==> src/rtl/oc_wormhole_arbiter.sv <==
// Wormhole output-channel allocator: round-robin grant across IN_N virtual channels,
// held from header to tail, with a stall watchdog that frees locks held by dead owners.
module oc_wormhole_arbiter #(
    parameter int IN_N      = 5,
    parameter int FLIT_W    = 10,
    parameter int TIMEOUT_W = 6
) (
    input  logic                     clk_i,
    input  logic                     rst_ni,
    input  logic [IN_N-1:0]          req_i,
    input  logic [IN_N-1:0]          tail_i,
    input  logic [IN_N-1:0]          vld_i,
    input  logic [IN_N*FLIT_W-1:0]   data_i,
    input  logic                     oc_rdy_i,
    output logic [IN_N-1:0]          grant_o,
    output logic [FLIT_W-1:0]        data_o,
    output logic                     vld_o,
    output logic                     busy_o,
    output logic                     err_o
);

    localparam int OW = (IN_N > 1) ? $clog2(IN_N) : 1;
    localparam logic [TIMEOUT_W-1:0] WD_MAX = '1;
    localparam logic [OW-1:0] RR_RST = OW'(IN_N - 1);
    localparam logic [IN_N-1:0] ONE_HOT0 = {{(IN_N-1){1'b0}}, 1'b1};

    typedef enum logic {ST_IDLE, ST_LOCKED} state_t;

    state_t               state_q, state_d;
    logic [OW-1:0]        owner_q, owner_d;
    logic [OW-1:0]        rr_q, rr_d;
    logic [IN_N-1:0]      grant_q, grant_d;
    logic [TIMEOUT_W-1:0] wdog_q, wdog_d;
    logic [OW-1:0]        win, arb_idx;
    logic                 win_vld;
    logic                 locked, xfer, timeout;
    logic [FLIT_W-1:0]    owner_flit;

    // Search upward from the slot after the last owner, wrapping at IN_N.
    always_comb begin
        win     = '0;
        win_vld = 1'b0;
        arb_idx = '0;
        for (int i = 1; i <= IN_N; i++) begin
            arb_idx = OW'((int'(rr_q) + i) % IN_N);
            if (!win_vld && req_i[arb_idx]) begin
                win     = arb_idx;
                win_vld = 1'b1;
            end
        end
    end

    assign locked     = (state_q == ST_LOCKED);
    assign xfer       = vld_i[owner_q] & oc_rdy_i;
    assign timeout    = locked & ~xfer & (wdog_q == WD_MAX);
    assign owner_flit = data_i[int'(owner_q)*FLIT_W +: FLIT_W];

    always_comb begin
        state_d = state_q;
        owner_d = owner_q;
        rr_d    = rr_q;
        grant_d = grant_q;
        wdog_d  = wdog_q;
        case (state_q)
            ST_IDLE: begin
                wdog_d = '0;
                if (win_vld) begin
                    state_d = ST_LOCKED;
                    owner_d = win;
                    grant_d = ONE_HOT0 << win;
                end
            end
            ST_LOCKED: begin
                if ((xfer && tail_i[owner_q]) || timeout) begin
                    state_d = ST_IDLE;
                    grant_d = '0;
                    rr_d    = owner_q;
                    wdog_d  = '0;
                end else if (xfer) begin
                    wdog_d = '0;
                end else if (wdog_q != WD_MAX) begin
                    wdog_d = wdog_q + 1'b1;
                end
            end
            default: begin
                state_d = ST_IDLE;
                grant_d = '0;
            end
        endcase
    end

    always_ff @(posedge clk_i or negedge rst_ni) begin
        if (!rst_ni) begin
            state_q <= ST_IDLE;
            owner_q <= '0;
            rr_q    <= RR_RST;
            grant_q <= '0;
            wdog_q  <= '0;
        end else begin
            state_q <= state_d;
            owner_q <= owner_d;
            rr_q    <= rr_d;
            grant_q <= grant_d;
            wdog_q  <= wdog_d;
        end
    end

    assign grant_o = grant_q;
    assign vld_o   = locked & xfer;
    assign data_o  = vld_o ? owner_flit : '0;
    assign busy_o  = locked;
    assign err_o   = timeout;

endmodule

==> config.mk <==
export PLATFORM = asap7
export DESIGN_NAME = oc_wormhole_arbiter
export DESIGN_NICKNAME = d
export VERILOG_FILES = /design/src/rtl/oc_wormhole_arbiter.sv
export SDC_FILE = /design/constraint.sdc
export NUM_CORES = 1
export LEC_CHECK = 0
export ABC_CLOCK_PERIOD_IN_PS = 645
export BUFFER_PORTS_ARGS = -buffer_cell BUFx2_ASAP7_75t_R
export CAP_MARGIN = 40
export CORE_MARGIN = 2.5
export CORE_UTILIZATION = 53
export CORNER = WC
export DETAILED_ROUTE_END_ITERATION = 7
export PLACE_DENSITY = 0.84
export RECOVER_POWER = 50
export SLEW_MARGIN = 20
export SYNTH_ARGS = -nofsm -noshare
export SYNTH_HDL_FRONTEND = slang
export SYNTH_SLANG_ARGS = --single-unit
==> constraint.sdc <==
# times in ps, capacitances in fF
create_clock -name clk_i -period 645 [get_ports clk_i]
set_clock_uncertainty 10 [all_clocks]
set_input_delay 129 -clock clk_i [delete_from_list [all_inputs] [get_ports clk_i]]
set_output_delay 129 -clock clk_i [all_outputs]
set_load 0.5 [all_outputs]
==> asap7_excerpts/config.mk <==
# From asap7/config.mk (excerpt)
# A value set with ?= is a default, which the design's own settings replace.
export DONT_USE_CELLS          = *x1p*_ASAP7* *xp*_ASAP7*
export DONT_USE_CELLS          += SDF* ICG*
export IO_PLACER_H             ?= M4
export IO_PLACER_V             ?= M5
export MIN_ROUTING_LAYER       ?= M2
export MIN_CLK_ROUTING_LAYER   ?= M4
export MAX_ROUTING_LAYER       ?= M7
==> asap7_excerpts/tech.lef <==
# From asap7/lef/asap7_tech_1x_201209.lef (excerpt)
LAYER M2
  TYPE ROUTING ;
  DIRECTION HORIZONTAL ;
  WIDTH 0.018 ;
  PITCH 0.045 0.036 ;
END M2
LAYER M3
  TYPE ROUTING ;
  DIRECTION VERTICAL ;
  PITCH 0.036 ;
  WIDTH 0.018 ;
END M3
LAYER M4
  TYPE ROUTING ;
  DIRECTION HORIZONTAL ;
  PITCH 0.048 ;
  WIDTH 0.024 ;
END M4
LAYER M5
  TYPE ROUTING ;
  DIRECTION VERTICAL ;
  PITCH 0.048 ;
  WIDTH 0.024 ;
END M5
LAYER M6
  TYPE ROUTING ;
  DIRECTION HORIZONTAL ;
  PITCH 0.064 ;
  WIDTH 0.032 ;
END M6
LAYER M7
  TYPE ROUTING ;
  DIRECTION VERTICAL ;
  PITCH 0.064 ;
  WIDTH 0.032 ;
  TYPE ROUTING ;
  DIRECTION VERTICAL ;
END M7
# From asap7/lef/asap7sc7p5t_28_R_1x_220121a.lef (excerpt)
SITE asap7sc7p5t
  CLASS CORE ;
  SIZE 0.054 BY 0.270 ;
END asap7sc7p5t
==> asap7_excerpts/setRC.tcl <==
# From asap7/setRC.tcl (excerpt)
# kohm/um and fF/um, for estimates until the routed wires are extracted.
set_layer_rc -layer M2 -resistance 4.62311E-02 -capacitance 1.84542E-01
set_layer_rc -layer M3 -resistance 3.63251E-02 -capacitance 1.53955E-01
set_layer_rc -layer M4 -resistance 2.03083E-02 -capacitance 1.89434E-01
set_layer_rc -layer M5 -resistance 1.93005E-02 -capacitance 1.71593E-01
set_layer_rc -layer M6 -resistance 1.18619E-02 -capacitance 1.76146E-01
set_layer_rc -layer M7 -resistance 1.25311E-02 -capacitance 1.47030E-01
set_wire_rc -signal -resistance 3.23151E-02 -capacitance 1.73323E-01
set_wire_rc -clock -resistance 5.13971E-02 -capacitance 1.44549E-01
==> asap7_excerpts/cells.lib <==
/* An excerpt, not the whole library; the values are those that the flow read. It holds, for a
   selection of cell families, the type with the most instances after synthesis of the first run.
   Some cells of the worst setup path after synthesis of the first run are included. Some of that
   path's arcs have their delay table, with only the index points near the path's slews and loads.
   Further tables are examples, with their first few index points only. Units and nominal
   conditions, the same in each file, are given once. Other cells, attributes and tables are
   omitted. */
/* asap7/lib/NLDM/asap7sc7p5t_INVBUF_RVT_SS_nldm_220122.lib.gz */
library (asap7sc7p5t_INVBUF_RVT_SS_nldm_211120) {
  delay_model : table_lookup;
  capacitive_load_unit (1,ff);
  leakage_power_unit : "1pW";
  time_unit : "1ps";
  voltage_unit : "1V";
  nom_temperature : 100;
  nom_voltage : 0.63;
  operating_conditions (PVT_0P63V_100C) {
    process : 1;
    temperature : 100;
    voltage : 0.63;
  }
  lu_table_template (delay_template_7x7_x1) {
    variable_1 : input_net_transition;
    variable_2 : total_output_net_capacitance;
  }
  cell (BUFx6f_ASAP7_75t_R) {
    area : 0.1458;
    pin (Y) {
      direction : output;
      function : "A";
      timing () {
        related_pin : "A";
        timing_sense : positive_unate;
        timing_type : combinational;
        cell_fall (delay_template_7x7_x1) {
          index_1 ("20, 40");
          index_2 ("2.88, 5.76");
          values ( \
            "28.8082, 32.1925", \
            "35.6888, 39.0962" \
          );
        }
      }
    }
    pin (A) {
      direction : input;
      capacitance : 1.11924;
      rise_capacitance : 1.11924;
      fall_capacitance : 1.11802;
    }
  }
  cell (INVx1_ASAP7_75t_R) {
    area : 0.04374;
    leakage_power () {
      value : 707.158;
    }
    pin (Y) {
      direction : output;
      function : "!A";
    }
    pin (A) {
      direction : input;
      capacitance : 0.578766;
      rise_capacitance : 0.578766;
      fall_capacitance : 0.578112;
    }
  }
}
/* asap7/lib/NLDM/asap7sc7p5t_OA_RVT_SS_nldm_211120.lib.gz */
library (asap7sc7p5t_OA_RVT_SS_nldm_211120) {
  lu_table_template (delay_template_7x7_x1) {
    variable_1 : input_net_transition;
    variable_2 : total_output_net_capacitance;
  }
  cell (OA211x2_ASAP7_75t_R) {
    area : 0.11664;
    leakage_power () {
      value : 2244.72;
    }
    pin (Y) {
      direction : output;
      function : "(A1 * B * C) + (A2 * B * C)";
    }
    pin (A1) {
      direction : input;
      capacitance : 0.452518;
      rise_capacitance : 0.450054;
      fall_capacitance : 0.452518;
    }
    pin (A2) {
      direction : input;
      capacitance : 0.481403;
      rise_capacitance : 0.481403;
      fall_capacitance : 0.480953;
    }
    pin (B) {
      direction : input;
      capacitance : 0.364942;
      rise_capacitance : 0.364942;
      fall_capacitance : 0.359935;
    }
    pin (C) {
      direction : input;
      capacitance : 0.375156;
      rise_capacitance : 0.375156;
      fall_capacitance : 0.368269;
    }
  }
  cell (OAI21x1_ASAP7_75t_R) {
    area : 0.11664;
    pin (Y) {
      direction : output;
      function : "(!A1 * !A2) + (!B)";
      timing () {
        related_pin : "A2";
        timing_sense : negative_unate;
        timing_type : combinational;
        cell_rise (delay_template_7x7_x1) {
          index_1 ("10, 20");
          index_2 ("2.88, 5.76");
          values ( \
            "30.1969, 48.4706", \
            "32.7193, 51.0865" \
          );
        }
      }
    }
    pin (A1) {
      direction : input;
      capacitance : 1.02824;
      rise_capacitance : 1.02824;
      fall_capacitance : 1.01848;
    }
    pin (A2) {
      direction : input;
      capacitance : 0.874367;
      rise_capacitance : 0.874367;
      fall_capacitance : 0.872499;
    }
    pin (B) {
      direction : input;
      capacitance : 1.16756;
      rise_capacitance : 1.16664;
      fall_capacitance : 1.16756;
    }
  }
}
/* asap7/lib/NLDM/asap7sc7p5t_SEQ_RVT_SS_nldm_220123.lib */
library (asap7sc7p5t_SEQ_RVT_SS_nldm_220123) {
  lu_table_template (delay_template_7x7) {
    variable_1 : input_net_transition;
    variable_2 : total_output_net_capacitance;
  }
  power_lut_template (passive_power_template_7x1) {
    variable_1 : input_transition_time;
  }
  cell (DFFASRHQNx1_ASAP7_75t_R) {
    area : 0.37908;
    leakage_power () {
      value : 4004.39;
    }
    pin (QN) {
      direction : output;
      function : "IQN";
      timing () {
        related_pin : "CLK";
        timing_sense : non_unate;
        timing_type : rising_edge;
        cell_fall (delay_template_7x7) {
          index_1 ("5, 10");
          index_2 ("1.44, 2.88");
          values ( \
            "89.6984, 103.894", \
            "91.5516, 105.75" \
          );
        }
      }
    }
    pin (CLK) {
      direction : input;
      capacitance : 0.433982;
      rise_capacitance : 0.433982;
      fall_capacitance : 0.433396;
      internal_power () {
        when : "(!D * !RESETN * !SETN * !QN)";
        rise_power (passive_power_template_7x1) {
          index_1 ("5, 10, 20");
          values ( \
            "0.212268, 0.210696, 0.208206" \
          );
        }
      }
    }
    pin (D) {
      direction : input;
      capacitance : 0.527811;
      rise_capacitance : 0.527811;
      fall_capacitance : 0.521693;
    }
    pin (RESETN) {
      direction : input;
      capacitance : 0.704025;
      rise_capacitance : 0.704025;
      fall_capacitance : 0.701066;
    }
    pin (SETN) {
      direction : input;
      capacitance : 1.02641;
      rise_capacitance : 1.02641;
      fall_capacitance : 1.0259;
    }
    ff (IQN,IQNN) {
      clear : "!SETN";
      clocked_on : "CLK";
      next_state : "!D";
      preset : "!RESETN";
    }
  }
}
/* asap7/lib/NLDM/asap7sc7p5t_SIMPLE_RVT_SS_nldm_211120.lib.gz */
library (asap7sc7p5t_SIMPLE_RVT_SS_nldm_211120) {
  lu_table_template (delay_template_7x7_x1) {
    variable_1 : input_net_transition;
    variable_2 : total_output_net_capacitance;
  }
  cell (AND3x1_ASAP7_75t_R) {
    area : 0.08748;
    leakage_power () {
      value : 1507.8;
    }
    pin (Y) {
      direction : output;
      function : "(A * B * C)";
      timing () {
        related_pin : "C";
        timing_sense : positive_unate;
        timing_type : combinational;
        cell_rise (delay_template_7x7_x1) {
          index_1 ("40, 80, 160");
          index_2 ("1.44, 2.88, 5.76");
          values ( \
            "47.1267, 57.3482, 76.3289", \
            "53.3992, 63.8947, 83.0765", \
            "63.0106, 73.7099, 93.0475" \
          );
        }
      }
    }
    pin (A) {
      direction : input;
      capacitance : 0.548668;
      rise_capacitance : 0.547046;
      fall_capacitance : 0.548668;
    }
    pin (B) {
      direction : input;
      capacitance : 0.511133;
      rise_capacitance : 0.511133;
      fall_capacitance : 0.501984;
    }
    pin (C) {
      direction : input;
      capacitance : 0.510343;
      rise_capacitance : 0.510343;
      fall_capacitance : 0.499426;
    }
  }
  cell (NAND2x1_ASAP7_75t_R) {
    area : 0.08748;
    leakage_power () {
      value : 1019.9;
    }
    pin (Y) {
      direction : output;
      function : "(!A) + (!B)";
      timing () {
        related_pin : "A";
        timing_sense : negative_unate;
        timing_type : combinational;
        cell_rise (delay_template_7x7_x1) {
          index_1 ("5, 10, 20");
          index_2 ("1.44, 2.88");
          values ( \
            "19.883, 29.2549", \
            "21.5823, 30.9931", \
            "25.1208, 34.5319" \
          );
        }
      }
    }
    pin (A) {
      direction : input;
      capacitance : 0.924899;
      rise_capacitance : 0.924899;
      fall_capacitance : 0.89242;
    }
    pin (B) {
      direction : input;
      capacitance : 0.924444;
      rise_capacitance : 0.924352;
      fall_capacitance : 0.924444;
    }
  }
  cell (OR3x1_ASAP7_75t_R) {
    area : 0.08748;
    pin (Y) {
      direction : output;
      function : "(A) + (B) + (C)";
      timing () {
        related_pin : "A";
        timing_sense : positive_unate;
        timing_type : combinational;
        cell_rise (delay_template_7x7_x1) {
          index_1 ("20, 40");
          index_2 ("0.72, 1.44");
          values ( \
            "24.4764, 29.3513", \
            "29.8602, 34.7739" \
          );
        }
      }
    }
    pin (A) {
      direction : input;
      capacitance : 0.549179;
      rise_capacitance : 0.549179;
      fall_capacitance : 0.548439;
    }
    pin (B) {
      direction : input;
      capacitance : 0.510903;
      rise_capacitance : 0.504309;
      fall_capacitance : 0.510903;
    }
    pin (C) {
      direction : input;
      capacitance : 0.511424;
      rise_capacitance : 0.50249;
      fall_capacitance : 0.511424;
    }
  }
}
Cells and area after synthesis of the first run, for the excerpt's cell types
instances and area
  library cell                   count  area (sq um)
  INVx1                          41     1.793
  NAND2x1                        40     3.499
  OA211x2                        35     4.082
  AND3x1                         23     2.012
  DFFASRHQNx1                    18     6.823
  OAI21x1                        15     1.750
  OR3x1                          10     0.875
  BUFx6f                         5      0.729
  types not in the excerpt (30)  130    13.720
  total                          317    35.284

Worst setup path after synthesis of the first run, arc by arc
No wires, ideal clock.

launch
  path type = reg-to-reg
  clock arrival at the launching flip-flop = 0.0 ps

arc by arc
  library cell  timing arc  edges       slew at the input (ps)  load (fF)  cell delay (ps)
  DFFASRHQNx1   CLK->QN     rise->fall  0.0                     2.17       95.1
  BUFx12f       A->Y        fall->fall  52.6                    8.50       40.8
  NAND2x1       A->Y        fall->rise  16.6                    1.54       24.6
  OAI21x1       B->Y        rise->fall  32.9                    0.96       20.8
  OA211x2       A2->Y       fall->fall  22.1                    1.12       51.7
  BUFx6f        A->Y        fall->fall  22.9                    4.20       31.3
  OAI21x1       A2->Y       fall->rise  14.6                    4.06       38.9
  AND4x2        B->Y        rise->rise  69.6                    4.56       79.7
  AND3x1        C->Y        rise->rise  49.0                    1.79       51.0
  OR3x1         A->Y        rise->rise  35.3                    1.41       33.3
  AO32x1        A3->Y       rise->rise  25.3                    0.59       36.6
  BUFx3         A->Y        rise->rise  20.1                    0.53       24.8

end of the path
  arrival time = 528.6 ps
  required time = 602.0 ps
  slack = 73.4 ps

==> impl_metrics.toml, run 1 <==
[status]
status = "complete, no violations"

[sta]
slew_violations = 0
worst_pin_slew_ps = 176
fmax_mhz = 1600
finalCriticalPeriod_ps = 624
rsz0062_at_grt = "no"
slew_headroom = 0.449
finalSetupViolCount = 0
worst_slack_ps = 21.4
min_period_over_period = 0.967
timing_hold_violations_final = 0
tns_ps = 0

[floorplan]
start_util = 0.556
core_area_um2 = 63.4
die_y_um = 13.2
std_cell_rows = 29
die_area_um2 = 173
ios = 86
die_x_um = 13.2

[yosys]
synthAdderAreaFrac = 0.00372
synth_top_cell_by_area = "DFFASRHQNx1"
netlist_area_um2 = 35.3
syn_inst = 317
async_flop_share = 1.00
synth.avg_cell_area_um2 = 0.111
synth_compound_area_frac = 0.328
yosysWarnings = 1
synth.distinct_cells = 38
synth_top_area_frac = 0.193
synth_seq_cells = 18
seq_area_frac_synth = 0.193
ys_top_cells_by_count = "INVx1 (41), NAND2x1 (40), OA211x2 (35)"
yosys.area_share.simple = 0.310
synth_area_leaders = "DFFASRHQNx1 (19%), OA211x2 (12%), NAND2x1 (9.9%)"
synth_xor_area_frac = 0.0227
synth_most_common_cell = "INVx1"
synth_top_flop_cell = "DFFASRHQNx1"
synth_comb_area_leader = "compound AO/OA/AOI/OAI gates"

[setup_path]
rr_endpoint = "grant_o[3]"
arrival_ps = 485
crit_required_ps = 506
startpoint_type = "flop"
critPathKind = "reg2out"
cpMaxStageDelayCell = "DFFASRHQNx1"
end_kind = "output pin"
crit_chain = "BUFx6f -> AND2x2 -> AO21x1 -> AND3x1 -> AND2x2 -> AND3x1 -> BUFx2"
rr_worst_depth = 8
slowest_delay_ps = 96
r2r_start = "rr_q[2]"
reg2reg_slack_ps = 39
path_max_fanout = 11

[cells_and_area]
multiInputGateArea_um2 = 23.5
syn2layout_area_growth_pct = 20.2
final_area_um2 = 42.4
nets = 476
drive_above_1_share = 0.457
antennaDiodeCount = 0
ff_latch_area_um2 = 6.82
fill_cells = 363
final_util = 0.669

[power]
power_switching_uw = 163
power.density_mw_per_mm2 = 8270
p_int_uw = 188
pwr-share-seq = 0.138
finalPower_uw = 351
p_clk_frac = 0.044
switching_share = 0.464
ir_drop_v = 0.00245
p_comb_frac = 0.818
leakage_uw = 0.431

[drt]
wl_m4_um = 100
wl_per_cell_um = 1.99
routed_wirelength_um = 924
dr.pass1.iters = 4
dr_wl_m3_um = 375
via_count = 3283
drtIter0Drc = 137
postRouteAntennaNets = 0
wl_m2_um = 326
drc = 0
vias_per_cell = 7.06

[cts]
h-tree-depth = 1
insertion_delay_ps = 65
cts_tree = "done"
clock-sinks = 18
cts_root_buf = "BUFx2"
clkSlewWorstSetupHoldPaths_ps = 46
cts_buffers = 3
clockBufferDepth = 2
post_cts_resized = 0

[place]
placed_area_um2 = 41.7
gp_congestion = 0.550
io_buffers = 85
post-place-ws_ps = 50.5
dp_hpwl_um = 768

[global_routing]
first_global_vias = 2769
overflow = 0
grt_pass1_wl_um = 1390
grt_util_all_layers = 0.0600
grt_max_degree = 43

[run]
cap_viol_max_count = 0

[worst_hold_path]
hold_class = "in2async"
==> how the worst max path moves through the flow <==
stage          startpoint         end  cells after the start
5_1_grt        owner_q[1]   data_o[5]                      7
6_report       owner_q[1]   data_o[2]                      7
3_5_place_dp      rr_q[2]  grant_o[2]                      8
2_1_floorplan     rr_q[2]  grant_o[2]                     11
3_3_place_gp      rr_q[2]  grant_o[3]                      8
4_1_cts        owner_q[0]   data_o[2]                      7
==> routing by layer <==
layer,GRT usage,part of all wire,vias to the layer above
M1,-,-,1273
M3,0.100,0.41,271
M6,0,0,0
M4,0.0128,0.11,87
M5,0.0514,0.13,0
M7,0,0,-
M2,0.132,0.35,1652
==> state kept, by name, indices dropped and copies added, names as in the netlist <==
register	cells
wdog_q	6
owner_q	3
busy_o	1
rr_q	3
grant_o	5
==> metrics by stage <==
step	instances	hold WS, ps
finish	465	60.1
floorplan	334	76.2
global route	465	56.4
CTS	464	59.2
global placement	458	83.5
detailed placement	458	87.7
==> cell type report <==
class,instances,share of cell area
Timing Repair Buffer,99,0.173
Clock buffer,4,0.00928
Sequential cell,18,0.161
Multi-Input combinational cell,225,0.553
Tie cell,18,0.0186
Tap cell,58,0.0399
Inverter,43,0.0454
==> layout by cell type (no fill, tap or decap), types with 2 or more instances in the layout <==
master	instances
BUFx2	99
AO221x1	3
AO21x1	17
TIEHIx1	18
AND3x2	3
OR3x1	10
OA211x2	35
AND4x2	2
NAND2x1	40
DFFASRHQNx1	18
AO32x1	7
AND3x1	23
AND2x2	14
AND4x1	5
OR2x2	5
NOR3x1	4
INVx1	41
XNOR2x2	3
OAI21x1	15
NOR2x1	5
OR4x1	6
BUFx3	2
AOI22x1	2
OA21x2	13
AOI21x1	3
XOR2x2	2
==> power groups by stage <==
stage                     logic (uW)  registers (uW)  clock network [uW]
after floorplan                  269            44.6                   0
after global placement           275            51.3                   0
after CTS                        284            48.9                15.4
after detailed placement         278            51.8                   0
final                            287            48.3                15.4
after global routing             299            48.9                16.1
==> critical path, delay by kind of cell (launching register included) <==
family,cells,cell delay [ps]
flip-flops,1,96
AO/OA/AOI/OAI,1,37
buffers and inverters,2,65
AND/OR/NAND/NOR,4,219
==> what timing repair did <==
item / CTS / global route
pin swaps: 0 / 0
endpoints found under the setup margin: 11 / 10
setup buffers: 2 / 1
endpoints found under the hold margin: 0 / 0
hold buffers: 0 / 0
==> kinds of logic (layout without fill, tap and decap cells) <==
family | after synthesis | in the layout
and+or+nand+nor | 118 | 118
AOI/OAI and AO/OA | 101 | 101
buffers and inverters | 73 | 146
DFF | 18 | 18
xor gates and xnor gates | 5 | 5
adders and majority gates | 1 | 1
other | 1 | 18
No activity file was read; power rests on OpenSTA's default activity.
==> run 2: changes to the inputs <==
ABC_CLOCK_PERIOD_IN_PS = 500   (was 645)
CORE_UTILIZATION = 48   (was 53)
PLACE_DENSITY = 0.91   (was 0.84)
clock period = 500 ps   (was 645 ps; I/O delays follow)
==> run 2 against run 1 <==
Largest cell class unchanged; count of clock-buffer cells in the layout stayed put; die area is 6.4% higher; utilization is 1.8 points higher; final cell count grew 13%; the flow now finishes with violations (negative setup slack); highest routed layer unchanged; critical path type is now reg2reg.
==> impl_metrics.toml, run 2 (synthesis gave the netlist of run 1 again) <==
[status]
status = "complete, but fails checks"
violations = "negative setup slack"

[cells_and_area]
largest-register = "wdog_q"
layout_common_cells = "BUFx2 (117), INVx1 (40), NAND2x1 (36)"
drive_above_1_share = 0.543
fill_cells = 337
layout.cells.non_filler = 526
syn2layout_area_growth_pct = 38.9
nets = 533
antennaDiodeCount = 0
largest_reg_flops = 6
final_common_cell = "BUFx2"

[cts]
clock-sinks = 18
clockBufferDepth = 2
cts_tree = "done"
cts_root_buf = "BUFx2"
holdBufCountCts = 0
insertion_delay_ps = 70
clkSlewWorstSetupHoldPaths_ps = 51
cts_buffers = 3
h-tree-depth = 1

[floorplan]
die_area_um2 = 184
die_x_um = 13.6
die_y_um = 13.6
ios = 86
start_util = 0.494
std_cell_rows = 31
core_area_um2 = 71.4

[setup_path]
critical_path_buf_inv_count = 2
path_max_fanout = 10
crit_chain = "BUFx6f -> NAND2x2 -> OA211x2 -> OR3x1 -> AND3x4 -> AND4x2 -> BUFx3 -> NAND3x1 -> AND4x1 -> AO32x1"
startpoint_type = "flop"
slowest_delay_ps = 106
arrival_ps = 593
crit_required_ps = 534
critPathKind = "reg2reg"
critPathTopFamily = "simple AND/OR/NAND/NOR gates"
cpMaxStageDelayCell = "DFFASRHQNx1"
end_kind = "flop"

[sta]
rsz0062_at_grt = "yes"
fmax_mhz = 1790
min_period_over_period = 1.12
finalSetupViolCount = 24
slew_violations = 0
slew_headroom = 0.457
tns_ps = -1041
worst_slack_ps = -58.8
timing_hold_violations_final = 0
finalCriticalPeriod_ps = 559
worst_pin_slew_ps = 174

[global_routing]
grt_pass1_wl_um = 1660
grt_max_degree = 41
grtUsagem2 = 0.160
overflow = 0
first_global_vias = 3252
grt_util_all_layers = 0.0684
grtUsagem3 = 0.135
m4_usage = 0.0170
grt-busiest-layer = "M2"

[power]
leakage_uw = 0.573
p_clk_frac = 0.038
p_int_uw = 318
p_comb_frac = 0.858
ir_drop_v = 0.00361
pwr-share-seq = 0.105
switching_share = 0.434
power.density_mw_per_mm2 = 11500
power_switching_uw = 245

[place]
gp_congestion = 0.545
dp_hpwl_um = 846
io_buffers = 85
placed_cells = 502

[worst_hold_path]
hold_class = "in2async"

[drt]
drtIter0Drc = 80
wl_per_cell_um = 2.13
routed_wirelength_um = 1120
via_count = 3668
vias_per_cell = 6.97
dr.pass1.iters = 3
postRouteAntennaNets = 0
drc = 0

[run]
cap_viol_max_count = 0
[run 2: per-layer routing]
layer | vias up | share of wire | wire length [um]
M1 | 1387 | - | -
M2 | 1938 | 0.34 | 383
M3 | 313 | 0.48 | 534
M4 | 30 | 0.15 | 164
M5 | 0 | 0.036 | 40
M6 | 0 | 0 | 0
M7 | - | 0 | 0
[run 2: repair_timing]
action | 4_1_cts | 5_1_grt
resized for setup | 25 | 19
cloned | 2 | 2
endpoints found under the hold margin | 0 | 0
pin swaps | 14 | 16
setup buffers | 12 | 4
endpoints found under the setup margin | 24 | 24
[run 2: stage by stage]
| step | total power, uW | util | hold slack [ps] | instance area, um^2 | setup slack (ps) |
|---|---|---|---|---|---|
| final | 563 | 0.686 | 24.6 | 49.0 | -58.8 |
| after global routing | 583 | 0.686 | 25.6 | 49.0 | -70.9 |
| after CTS | 531 | 0.668 | 28.9 | 47.7 | -48.9 |
| after detailed placement | 477 | 0.636 | 91.8 | 45.4 | -52.3 |
| after global placement | 470 | 0.636 | 90.1 | 45.4 | -38.4 |
| after floorplan | 406 | - | 47.2 | 36.2 | -70.7 |
[run 2: power by group through the flow]
stage               logic, uW  clock network, uW  registers (uW)
global placement          410                  0            60.2
detailed placement        417                  0            60.7
floorplan                 349                  0            57.1
CTS                       452               20.8            58.4
global route              501               22.0            59.7
finish                    483               21.1            58.9
[run 2: worst paths after layout]
path	depth (start not counted)	slack, ps	start	to
min	1	25	rst_ni	wdog_q[1]
max	10	-59	rr_q[2]	grant_o[0]
max in group asynchronous	1	386	rst_ni	rr_q[2]
min reg2reg	2	92	grant_o[1]	grant_o[1]
min in group clk_i	2	92	grant_o[1]	grant_o[1]
max reg2reg	10	-59	rr_q[2]	grant_o[0]
[run 2: layout make-up]
type / instances / area, um^2 / area share
Multi-Input combinational cell: 226 / 24.4 / 0.497
Timing Repair Buffer: 154 / 12.8 / 0.261
Sequential cell: 18 / 6.82 / 0.139
Inverter: 43 / 1.97 / 0.0402
Tap cell: 62 / 1.81 / 0.0369
Tie cell: 18 / 0.787 / 0.0161
Clock buffer: 4 / 0.394 / 0.00803
Timing Repair inverter: 1 / 0.0583 / 0.00119
[run 2: worst reg2reg max path, stage delays in order, from the launching register on]
cell and delay, ps:
DFFASRHQNx1 106, BUFx6f 46, NAND2x2 21, OA211x2 57, OR3x1 56, AND3x4 51
AND4x2 41, BUFx3 35, NAND3x1 22, AND4x1 49, AO32x1 40
==> run 3: changes to the inputs <==
ABC_CLOCK_PERIOD_IN_PS = 669   (was 500)
CORE_UTILIZATION = 55   (was 48)
CTS_CLUSTER_DIAMETER = 50   (was not set)
GPL_ROUTABILITY_DRIVEN = 0   (was not set)
PLACE_DENSITY = 0.95   (was 0.91)
clock period = 669 ps   (was 500 ps; I/O delays follow)
==> run 3 against run 2 <==
The flow now finishes without violations; first-iteration DRC count down 1.3%; wire length down 17%; hold slack better by 37 ps; via count down 11%; worst setup slack better by 80 ps; critical path type is now reg2out; critical endpoint is now data_o[0]; highest routed layer unchanged.
==> impl_metrics.toml, run 3 (synthesis gave the netlist of run 1 again) <==
[cells_and_area]
layout_common_cells = "BUFx2 (96), INVx1 (41), NAND2x1 (40)"
syn2layout_area_growth_pct = 20.4
final_common_cell = "BUFx2"
drive_above_1_share = 0.456
nets = 475
largest_reg_flops = 6
fill_cells = 303
antennaDiodeCount = 0
largest-register = "wdog_q"

[global_routing]
grt_pass1_wl_um = 1380
grt_util_all_layers = 0.0617
m4_usage = 0.0184
grt_max_degree = 41
overflow = 0
grt-busiest-layer = "M2"
first_global_vias = 2882
grtUsagem2 = 0.130
grtUsagem3 = 0.115

[sta]
timing_hold_violations_final = 0
slew_headroom = 0.443
tns_ps = 0
finalSetupViolCount = 0
slew_violations = 0
rsz0062_at_grt = "no"
worst_pin_slew_ps = 178
finalCriticalPeriod_ps = 648
min_period_over_period = 0.969
fmax_mhz = 1540

[drt]
postRouteAntennaNets = 0
dr.pass1.iters = 4
routed_wirelength_um = 933
drc = 0
vias_per_cell = 7.08
via_count = 3269
wl_per_cell_um = 2.02
drtIter0Drc = 79

[setup_path]
arrival_ps = 504
critPathTopFamily = "simple AND/OR/NAND/NOR gates"
path_max_fanout = 11
critical_path_buf_inv_count = 1
end_kind = "output pin"
crit_chain = "AND2x2 -> AO21x1 -> AND3x1 -> AND2x2 -> AND3x1 -> BUFx2"
crit_required_ps = 525
slowest_delay_ps = 128
cpMaxStageDelayCell = "DFFASRHQNx1"
critPathKind = "reg2out"
startpoint_type = "flop"

[floorplan]
die_y_um = 13.0
std_cell_rows = 28
core_area_um2 = 60.0
start_util = 0.588
die_area_um2 = 169
die_x_um = 13.0
ios = 86

[power]
finalPower_uw = 340
ir_drop_v = 0.00238
leakage_uw = 0.435
power.density_mw_per_mm2 = 8000

[cts]
clock-sinks = 18
h-tree-depth = 1
cts_tree = "done"
insertion_delay_ps = 67
cts_buffers = 3
clkSlewWorstSetupHoldPaths_ps = 48
cts_root_buf = "BUFx2"
clockBufferDepth = 2

[worst_hold_path]
hold_class = "in2async"

[status]
status = "complete, no violations"

[run]
cap_viol_max_count = 0

[place]
io_buffers = 85
dp_hpwl_um = 748
==> run 3: cell count changes in the layout (fill, tap and decap cells not counted), moves of 2 or more <==
cell / before / now
AND2x4: 3 / 0
NAND2x1: 36 / 40
AND2x2: 12 / 14
AND3x1: 21 / 23
BUFx10: 0 / 2
NAND2x2: 4 / 0
BUFx3: 23 / 3
AND3x4: 2 / 0
BUFx6f: 17 / 0
BUFx2: 117 / 96
==> run 3: worst paths after layout <==
kind | start | end | slack (ps) | depth (start not counted)
max | owner_q[1] | data_o[0] | 21 | 6
min | rst_ni | grant_o[1] | 62 | 1
max reg2reg | rr_q[2] | grant_o[2] | 64 | 9
min reg2reg | busy_o | busy_o | 85 | 1
max in group asynchronous | rst_ni | rr_q[2] | 519 | 1
min in group clk_i | busy_o | busy_o | 85 | 1
==> run 3: metal layers <==
metal  up-vias  share of wire  wire (um)
M7           -              0          0
M6           0              0          0
M5           0           0.10         96
M4          75           0.13        120
M3         253           0.44        412
M2        1670           0.32        303
M1        1271              -          -
==> run 3: final cells by class <==
cell class	instances	area [um^2]	share of cell area
Tie cell	18	0.787	0.0185
Inverter	43	1.92	0.0453
Sequential cell	18	6.82	0.161
Multi-Input combinational cell	225	23.5	0.552
Tap cell	56	1.63	0.0384
Clock buffer	4	0.394	0.00927
Timing Repair Buffer	98	7.45	0.175
==> run 3: metrics by stage <==
| stage | setup WS (ps) | instances | utilization | hold slack, ps | cell area [um^2] |
|---|---|---|---|---|---|
| floorplan | 92.8 | 334 | - | 79.7 | 36.0 |
| global placement | 84.3 | 454 | 0.692 | 83.1 | 41.5 |
| detailed placement | 72.5 | 454 | 0.692 | 85.6 | 41.5 |
| CTS | 4.65 | 458 | 0.698 | 63.2 | 41.9 |
| global route | 1.74 | 462 | 0.708 | 62.1 | 42.5 |
| finish | 20.9 | 462 | 0.708 | 61.8 | 42.5 |
==> run 3: worst register-to-register path: stages (launching register included) <==
cell and delay [ps]:
DFFASRHQNx1 93, BUFx3 65, NAND2x1 52, OAI21x1 26, OA211x2 68, OAI21x1 51, AND4x2 86, AND3x1 53
OR3x1 37, AO32x1 38
==> run 3: what timing repair did <==
action	CTS	global route
hold buffers	0	0
endpoints found under the hold margin	0	0
endpoints found under the setup margin	0	10
gates resized for setup	0	1
setup buffers	0	2
==> run 3: power breakdown <==
part / total, uW / internal, uW / switching [uW]
logic: 279 / 140 / 138
clock network: 15.1 / 7.53 / 7.55
registers: 45.7 / 36.3 / 9.40
total: 340 / 184 / 155
